===== src/rtl/cpu_core_pkg.sv =====
// Shared types for the parametrised processing core: opcodes, FSM states
// and the highest legal opcode value.
package cpu_core_pkg;

  typedef enum logic [3:0] {
    OP_ADD   = 4'd0,
    OP_SUB   = 4'd1,
    OP_AND   = 4'd2,
    OP_OR    = 4'd3,
    OP_XOR   = 4'd4,
    OP_MUL   = 4'd5,
    OP_SHL   = 4'd6,
    OP_SHR   = 4'd7,
    OP_LOAD  = 4'd8,
    OP_STORE = 4'd9,
    OP_PASSA = 4'd10
  } op_e;

  typedef enum logic [2:0] {
    S_IDLE,
    S_OPND,
    S_EXEC,
    S_MEM,
    S_DONE
  } state_e;

  localparam logic [3:0] OP_LAST_VALID = 4'd10;

endpackage


===== src/rtl/cpu_core_alu.sv =====
// Combinational 2*WIDTH ALU. The multiplier exists only when CPU_CORE_MUL_EN
// is defined; otherwise MUL is reported as an invalid opcode.
module cpu_core_alu
  import cpu_core_pkg::*;
#(
  parameter int WIDTH = 8
) (
  input  logic [2*WIDTH-1:0] a,
  input  logic [2*WIDTH-1:0] b,
  input  op_e                op,
  output logic [2*WIDTH-1:0] value,
  output logic               op_invalid
);

  localparam int SH_W = $clog2(2 * WIDTH);

  // NOTE: every output gets a default first so no path through the case infers a latch.
  always_comb begin
    value      = '0;
    op_invalid = (op > OP_LAST_VALID);
    case (op)
      OP_ADD:   value = a + b;
      OP_SUB:   value = a - b;
      OP_AND:   value = a & b;
      OP_OR:    value = a | b;
      OP_XOR:   value = a ^ b;
      OP_MUL: begin
`ifdef CPU_CORE_MUL_EN
        value = a * b;
`else
        op_invalid = 1'b1;
`endif
      end
      OP_SHL:   value = a << b[SH_W-1:0];
      OP_SHR:   value = a >> b[SH_W-1:0];
      OP_PASSA: value = a;
      default:  value = '0;
    endcase
  end

endmodule


===== src/rtl/cpu_core_param.sv =====
// Parametrised command-driven core: channel mux, operand registers, ALU,
// result register and data memory. Optional multiplier: CPU_CORE_MUL_EN.
module cpu_core_param
  import cpu_core_pkg::*;
#(
  parameter int WIDTH     = 8,
  parameter int NUM_IN    = 4,
  parameter int MEM_DEPTH = 16,
  parameter int SEL_W     = $clog2(NUM_IN),
  parameter int ADDR_W    = $clog2(MEM_DEPTH)
) (
  input  logic                    clk,
  input  logic                    reset,
  input  logic                    cmd_valid,
  output logic                    cpu_rdy,
  input  logic [3:0]              cmd_op,
  input  logic [SEL_W-1:0]        cmd_sel_a,
  input  logic [SEL_W-1:0]        cmd_sel_b,
  input  logic [ADDR_W-1:0]       cmd_addr,
  input  logic [NUM_IN*WIDTH-1:0] din,
  output logic [2*WIDTH-1:0]      result,
  output logic                    result_valid,
  output logic                    zero,
  output logic                    error
);

  localparam logic [ADDR_W:0] DEPTH_L = (ADDR_W + 1)'(MEM_DEPTH);

  state_e               state;
  op_e                  op_q;
  logic [SEL_W-1:0]     sel_a_q, sel_b_q;
  logic [ADDR_W-1:0]    addr_q;
  logic [2*WIDTH-1:0]   opa, opb, rd_data, alu_value;
  logic                 alu_invalid;
  logic [2*WIDTH-1:0]   mem [MEM_DEPTH];

  // Out-of-range selects fall back to channel 0 rather than flagging an error.
  function automatic logic [WIDTH-1:0] chan(input logic [NUM_IN*WIDTH-1:0] bus,
                                            input logic [SEL_W-1:0] sel);
    int idx;
    idx = (int'(sel) < NUM_IN) ? int'(sel) : 0;
    return bus[idx*WIDTH +: WIDTH];
  endfunction

  logic is_load, is_store, addr_bad, exec_error;
  assign is_load    = (op_q == OP_LOAD);
  assign is_store   = (op_q == OP_STORE);
  assign addr_bad   = ({1'b0, addr_q} >= DEPTH_L);
  assign exec_error = alu_invalid || ((is_load || is_store) && addr_bad);

  cpu_core_alu #(.WIDTH(WIDTH)) u_alu (
    .a          (opa),
    .b          (opb),
    .op         (op_q),
    .value      (alu_value),
    .op_invalid (alu_invalid)
  );

  assign cpu_rdy      = (state == S_IDLE);
  assign result_valid = (state == S_DONE);

  // NOTE: sequential state uses non-blocking assignments so every register samples pre-edge values.
  always_ff @(posedge clk or posedge reset) begin
    if (reset) begin
      state   <= S_IDLE;
      op_q    <= OP_ADD;
      sel_a_q <= '0;
      sel_b_q <= '0;
      addr_q  <= '0;
      opa     <= '0;
      opb     <= '0;
      rd_data <= '0;
      result  <= '0;
      zero    <= 1'b1;
      error   <= 1'b0;
    end else begin
      case (state)
        S_IDLE: if (cmd_valid) begin
          op_q    <= op_e'(cmd_op);
          sel_a_q <= cmd_sel_a;
          sel_b_q <= cmd_sel_b;
          addr_q  <= cmd_addr;
          state   <= S_OPND;
        end
        S_OPND: begin
          opa   <= {{WIDTH{1'b0}}, chan(din, sel_a_q)};
          opb   <= {{WIDTH{1'b0}}, chan(din, sel_b_q)};
          state <= S_EXEC;
        end
        S_EXEC: begin
          if (exec_error) begin
            error <= 1'b1;
            zero  <= (result == '0);
            state <= S_DONE;
          end else if (is_load) begin
            rd_data <= mem[addr_q];
            state   <= S_MEM;
          end else begin
            error <= 1'b0;
            if (is_store) begin
              zero <= (result == '0);
            end else begin
              result <= alu_value;
              zero   <= (alu_value == '0);
            end
            state <= S_DONE;
          end
        end
        S_MEM: begin
          result <= rd_data;
          zero   <= (rd_data == '0);
          error  <= 1'b0;
          state  <= S_DONE;
        end
        S_DONE:  state <= S_IDLE;
        default: state <= S_IDLE;
      endcase
    end
  end

  // NOTE: memory contents survive reset, so the array has no reset branch.
  always_ff @(posedge clk) begin
    if (state == S_EXEC && is_store && !exec_error) mem[addr_q] <= result;
  end

endmodule


===== config.mk =====
export PLATFORM = asap7
export DESIGN_NAME = cpu_core_param
export DESIGN_NICKNAME = d
export VERILOG_FILES = /design/src/rtl/cpu_core_pkg.sv /design/src/rtl/cpu_core_alu.sv /design/src/rtl/cpu_core_param.sv
export SDC_FILE = /design/constraint.sdc
export NUM_CORES = 1
export LEC_CHECK = 0
export ABC_CLOCK_PERIOD_IN_PS = 470
export BUFFER_PORTS_ARGS = -buffer_cell BUFx2_ASAP7_75t_R
export CAP_MARGIN = 20
export CORE_MARGIN = 1
export CORE_UTILIZATION = 30
export CORNER = BC
export CTS_BUF_LIST = BUFx8_ASAP7_75t_R
export CTS_CLUSTER_DIAMETER = 20
export DETAILED_ROUTE_END_ITERATION = 10
export SYNTH_ARGS = -nofsm -noshare
export SYNTH_HDL_FRONTEND = slang
export SYNTH_SLANG_ARGS = --single-unit

===== constraint.sdc =====
# times in ps, capacitances in fF
create_clock -name clk -period 470 [get_ports clk]
set_clock_uncertainty 10 [all_clocks]
set_input_delay 23.5 -clock clk [delete_from_list [all_inputs] [get_ports clk]]
set_output_delay 23.5 -clock clk [all_outputs]
set_load 5 [all_outputs]

==> flow_metrics.py, run 1 <==
metrics = {
    "synthesis": {
        "yosysTopAreaCell": "DFFHQNx1",
        "synthAdderAreaFrac_pct": 0.9274,
        "synth_seq_cells": 321,
        "syn_area_sq_um": 264.1,
        "synthArstFlopShare_pct": 20.25,
        "synth_warnings": 1,
        "synth_compound_area_share_pct": 27.24,
        "yosys.cell_types.count": 54,
        "synth_comb_area_leader": "compound AO/OA/AOI/OAI gates",
        "avgSynthCellArea_sq_um": 0.1239,
        "synth_top_cell_area_share_pct": 28.26,
        "post_synth_and_or_nand_nor_area_fraction_pct": 23.87,
        "synth_area_leaders": "DFFHQNx1 28%, OA21x2 14%, NAND2x1 11%, DFFASRHQNx1 9.3%, OA211x2 7.5%",
        "syn_inst": 2131,
        "synth_xor_area_share_pct": 1.165,
        "synth_ff_type": "DFFHQNx1",
        "ys_seq_area_share_pct": 37.59,
    },
    "clock_tree": {
        "post_cts_resize_count": 0,
        "clock_sinks": 321,
        "clk_pin_slew_ps": 12,
        "h-tree-depth": 2,
        "clock_latency_ps": 64,
        "max-clock-path-buffers": 3,
        "cts_root_buf": "BUFx8",
        "cts_tree": "built",
        "numCtsBuffers": 40,
    },
    "placed_design": {
        "io_buffers": 66,
        "placed_area_sq_um": 268.0,
        "post-dp-hpwl_um": 4208,
        "dp.cells": 2376,
        "place_congestion": 0.5657,
    },
    "floorplanning": {
        "rows": 109,
        "die_w_um": 31.67,
        "die_area_sq_um": 1003,
        "fp.dieH_um": 31.67,
        "start_util_pct": 30.33,
        "core-area_sq_um": 870.9,
        "io_pins": 67,
    },
    "timing": {
        "worst_slew_pin_slew_ps": 249.0,
        "finalMaxSlewViolations": 0,
        "hold_violations": 0,
        "max_freq_ghz": 2.703,
        "fin_setup_tns_ps": 0,
        "setup_viol_count_final": 0,
        "period_share_pct": 78.71,
        "slew_headroom_pct": 22.19,
        "post-route-min-period_ps": 370.0,
        "rsz0062_at_grt": "false",
    },
    "global_route": {
        "grt_pass1_wl_um": 9573,
        "grt.total_usage_pct": 7.361,
        "overflow": 0,
        "grt_pass1_vias": 17540,
        "grt_start_max_net_pins": 98,
    },
    "power": {
        "total_power_mw": 5.289,
        "max-vdd-ir-drop_mv": 5.732,
        "leakagePower_nw": 188.6,
        "powerDensity_nw_per_um2": 18500,
    },
    "worst_setup_path": {
        "worstPathBufferInverterCount": 3,
        "cp_top_family": "simple AND/OR/NAND/NOR gates",
        "worstReg2RegStart": "opa[0]",
        "r2r_end": "zero",
        "cp_max_fo": 11,
        "slowest_stage": "DFFASRHQNx1",
        "worst_setup_path_end_kind": "flop",
        "cp_cell_sequence": "NOR2x1, FAx1, INVx1, FAx1, INVx1, AO32x1, INVx1, AND5x2, AND5x2, AND5x2, AO31x2, OA211x2",
        "slowest_delay_ps": 70,
        "required_ps": 509,
        "start_kind": "flop",
        "worstPathArrival_ps": 409,
        "critPathKind": "reg2reg",
        "reg2reg_depth": 12,
        "r2r_slack_ps": 100,
    },
    "layout": {
        "antenna_cells": 0,
        "finish.instance_area_sq_um": 285.8,
        "multi_input_area_sq_um": 140.5,
        "final_cells": 2563,
        "post-route-util_pct": 32.82,
        "fillers": 3992,
        "final_nets": 2313,
        "area_growth_pct": 8.219,
        "seq_area_sq_um": 99.29,
        "drive_above_1_share_pct": 39.48,
    },
    "route": {
        "wl_m3_um": 3055,
        "num_vias": 19830,
        "viasPerCell": 7.737,
        "ant_nets": 0,
        "drt-total-wl_um": 6309,
        "dr.pass1.iters": 4,
        "drt-initial-drc-count": 518,
        "m2_length_um": 2573,
        "drt-wirelength-per-cell_um": 2.462,
        "drcViolationCount": 0,
        "wl_m4_um": 603,
    },
    "job": {
        "cap_violations": 0,
    },
    "run_status": {
        "status": "finished clean",
    },
    "worst_hold_path": {
        "hp-class": "in2async",
    },
}
[flip-flops by register name, summed over array words and instances (netlist names)]
register	flops
opb	8
result	16
addr_q	4
rd_data	16
op_q	4
opa	8
state	3
sel_b_q	2
mem	256
error	1
sel_a_q	2
zero	1
[metrics by stage]
stage,hold slack [ps],setup WS [ps]
detailed placement,30.14,108.8
global route,7.454,88.72
CTS,3.610,104.3
global placement,30.16,111.0
finish,7.906,100.0
floorplan,18.38,118.7
[synth_stat cells (all sizes together), types with 39 or more instances]
cell and number:
AND2 43, AND3 48, AO21 82, BUF 185, DFFASRHQN 65, DFFHQN 256
INV 222, NAND2 345, NOR2 39, OA21 350, OA211 170, OR3 153
[cell usage in the layout, fill, tap and decap left out, types with 65 or more instances in the layout]
cell	count
TIEHIx1	65
INVx1	235
BUFx2	184
OA21x2	350
OA211x2	170
OR3x1	150
DFFHQNx1	256
NAND2x1	345
DFFASRHQNx1	65
AO21x1	82
[worst max path at each step]
stage | slack [ps] | startpoint | cells after the start | end
2_1_floorplan | 119 | opb[1] | 14 | zero
3_3_place_gp | 111 | opa[0] | 12 | zero
3_5_place_dp | 109 | opa[0] | 12 | zero
4_1_cts | 104 | opa[0] | 12 | zero
5_1_grt | 89 | opa[0] | 12 | zero
6_report | 100 | opa[0] | 12 | zero
[worst min-delay path: cells and delay by family]
family	cells	cell delay, ps
buffers and inverters	5	80
[where the power goes]
part / switching [mW] / internal [mW] / total (mW) / leakage (nW)
sequential: 0.279 / 1.41 / 1.69 / 43.4
clock: 0.382 / 0.461 / 0.843 / 7.61
combinational: 1.41 / 1.35 / 2.76 / 138
[kinds of logic after synthesis]
group                    count (synthesis)
AND/OR/NAND/NOR                        701
AO/OA/AOI/OAI                          665
buffers and inverters                  407
flip-flops                             321
adder cells (fa/ha/maj)                 17
other                                    1
XOR/XNOR                                19
[final cells by class]
cell class                 instances  share of cell area, %
clock buffer                      47                  2.877
clock inverter                    22                 0.3673
inverter                         222                  3.453
multi-input combinational       1402                  49.16
sequential                       321                  34.74
tap                              273                  2.785
tie                               65                 0.9947
timing repair buffer             211                  5.621
[layer usage]
metal  vias up  part of all wire [%]  GRT usage, %
M7           -                     0             0
M6           0                     0             0
M5           0                   1.2        0.8009
M4          93                   9.6         1.740
M3        1144                    48         14.92
M2       11160                    41         18.22
M1        7428                     -             -
[what timing repair did]
item	in CTS	in global routing
endpoints found under the hold margin	66	0
hold buffers	118	0
setup buffers	0	0
(Power assumes the default switching activity.)
==> inputs of run 2 (changes only) <==
- ABC_CLOCK_PERIOD_IN_PS: 470 -> 390
- clock period: 470 -> 390 ps (I/O delays scaled with it)
==> flow_metrics.py, run 2 (synthesis gave the netlist of run 1 again) <==
metrics = {
    "run_status": {
        "status": "finished clean",
    },
    "worst_setup_path": {
        "start_kind": "flop",
        "slowest_stage": "DFFASRHQNx1",
        "reg2reg_depth": 12,
        "worstPathArrival_ps": 381,
        "slowest_delay_ps": 51,
        "cp_top_family": "adder cells",
        "r2r_slack_ps": 49,
        "critPathKind": "reg2reg",
        "worstReg2RegStart": "opb[0]",
        "worst_setup_path_end_kind": "flop",
        "r2r_end": "zero",
        "worstPathBufferInverterCount": 1,
        "cp_cell_sequence": "NOR2x1, FAx1, INVx1, FAx1, MAJx2, MAJx2, XNOR2x2, AOI221x1, OA211x2, AND5x1, AO31x2, OA211x2",
        "cp_max_fo": 4,
        "required_ps": 430,
    },
    "floorplanning": {
        "die_w_um": 31.67,
        "start_util_pct": 30.33,
        "io_pins": 67,
        "fp.dieH_um": 31.67,
        "core-area_sq_um": 870.9,
        "rows": 109,
        "die_area_sq_um": 1003,
    },
    "layout": {
        "antenna_cells": 0,
        "area_growth_pct": 9.136,
        "finish.instance_area_sq_um": 288.2,
        "final_common_cell": "OA21x2",
        "drive_above_1_share_pct": 40.33,
        "final_cell_mix": "350 x OA21x2, 345 x NAND2x1, 256 x DFFHQNx1",
        "regMostFlops": "mem",
        "fillers": 3991,
        "final_cells": 2579,
        "largest_reg_flops": 256,
        "final_nets": 2324,
        "reg_top3": "mem (256), rd_data (16), result (16)",
    },
    "timing": {
        "setup_viol_count_final": 0,
        "max_freq_ghz": 2.935,
        "fin_ws_ps": 49.34,
        "period_share_pct": 87.35,
        "worst_slew_pin_slew_ps": 169.8,
        "fin_setup_tns_ps": 0,
        "slew_headroom_pct": 46.93,
        "hold_violations": 0,
        "rsz0062_at_grt": "false",
        "post-route-min-period_ps": 340.7,
        "finalMaxSlewViolations": 0,
    },
    "worst_hold_path": {
        "worstHoldPathCells": 6,
        "hp-start": "cmd_sel_a[1]",
        "hp-class": "in2reg",
        "hold_end": "sel_a_q[1]",
    },
    "power": {
        "p_sw_mw": 2.514,
        "p_clk_share_pct": 16.9,
        "total_power_mw": 6.466,
        "max-vdd-ir-drop_mv": 4.831,
        "switching_share_pct": 38.88,
        "pwr-share-comb_pct": 52.1,
        "internal_power_mw": 3.952,
        "powerDensity_nw_per_um2": 22430,
        "power_frac_seq_pct": 31.0,
        "leakagePower_nw": 190.9,
    },
    "clock_tree": {
        "cts_setup_buffers": 0,
        "post_cts_resize_count": 0,
        "numCtsBuffers": 40,
        "max-clock-path-buffers": 3,
        "cts_tree": "built",
        "cts_root_buf": "BUFx8",
        "h-tree-depth": 2,
        "clock_sinks": 321,
        "clk_pin_slew_ps": 12,
        "clock_latency_ps": 65,
    },
    "route": {
        "ant_nets": 0,
        "drt-initial-drc-count": 506,
        "drt-total-wl_um": 6305,
        "drt-wirelength-per-cell_um": 2.445,
        "dr.pass1.iters": 4,
        "drcViolationCount": 0,
        "viasPerCell": 7.608,
        "num_vias": 19620,
    },
    "global_route": {
        "grt.total_usage_pct": 7.346,
        "grt_pass1_wl_um": 9536,
        "overflow": 0,
        "grt_start_max_net_pins": 88,
        "grt_pass1_vias": 17580,
    },
    "job": {
        "cap_violations": 0,
    },
    "placed_design": {
        "placed_area_sq_um": 269.8,
        "dp_slack_ps": 56.48,
        "place_congestion": 0.5890,
        "io_buffers": 66,
        "post-dp-hpwl_um": 4248,
        "dp.cells": 2394,
    },
}
run 2: changes by cell type in the layout (fill, tap and decap cells not counted), moves of 4 or more:
cell,change
BUFx3,+18
INVx1,-10
BUFx2,-7
INVx2,+6
BUFx8,+5
INVx3,+4
run 2: how the worst max path moves through the flow:
stage          cells past startpoint  startpoint  endpoint
2_1_floorplan                     14      opb[1]      zero
3_3_place_gp                      12      opb[0]      zero
3_5_place_dp                      12      opb[0]      zero
4_1_cts                           12      opb[0]      zero
5_1_grt                           11      opb[0]      zero
6_report                          12      opb[0]      zero
run 2: power groups by stage:
stage                     clock network [mW]  logic (mW)  registers (mW)
after floorplan                            0        3.04            1.89
after global placement                     0        3.22            2.04
after detailed placement                   0        3.23            2.04
after CTS                               1.10        3.36            2.00
after global routing                    1.14        3.50            2.02
final                                   1.09        3.37            2.00
run 2: through the flow:
step / utilization, % / hold WS [ps]
after detailed placement: 30.98 / 26.44
after CTS: 33.10 / 0.3817
final: 33.10 / 5.781
after global routing: 33.10 / 1.651
after floorplan: - / 14.38
after global placement: 30.98 / 26.06
run 2: tightest hold or removal path, delay by kind of cell:
kind	cells	cell delay [ps]
buf+inv	5	58
compound gates	1	15
run 2: layout make-up:
class	count	area, sq um	area share, %
Tap cell	273	7.961	2.762
Clock inverter	22	1.239	0.4299
Multi-Input combinational cell	1402	140.5	48.75
Tie cell	65	2.843	0.9863
Clock buffer	52	9.098	3.156
Timing Repair Buffer	222	17.42	6.045
Sequential cell	321	99.29	34.45
Inverter	222	9.871	3.424
run 2: timing repair:
item / CTS / global route
endpoints found under the hold margin: 65 / 0
hold buffers: 111 / 0
endpoints found under the setup margin: 0 / 0
run 2: per-layer routing:
layer  track usage (%)  routed length [um]
M2               17.98                2582
M4               1.836                 570
M6                   0                   0
M5               1.207                 131
M7                   0                   0
M3               14.69                3021
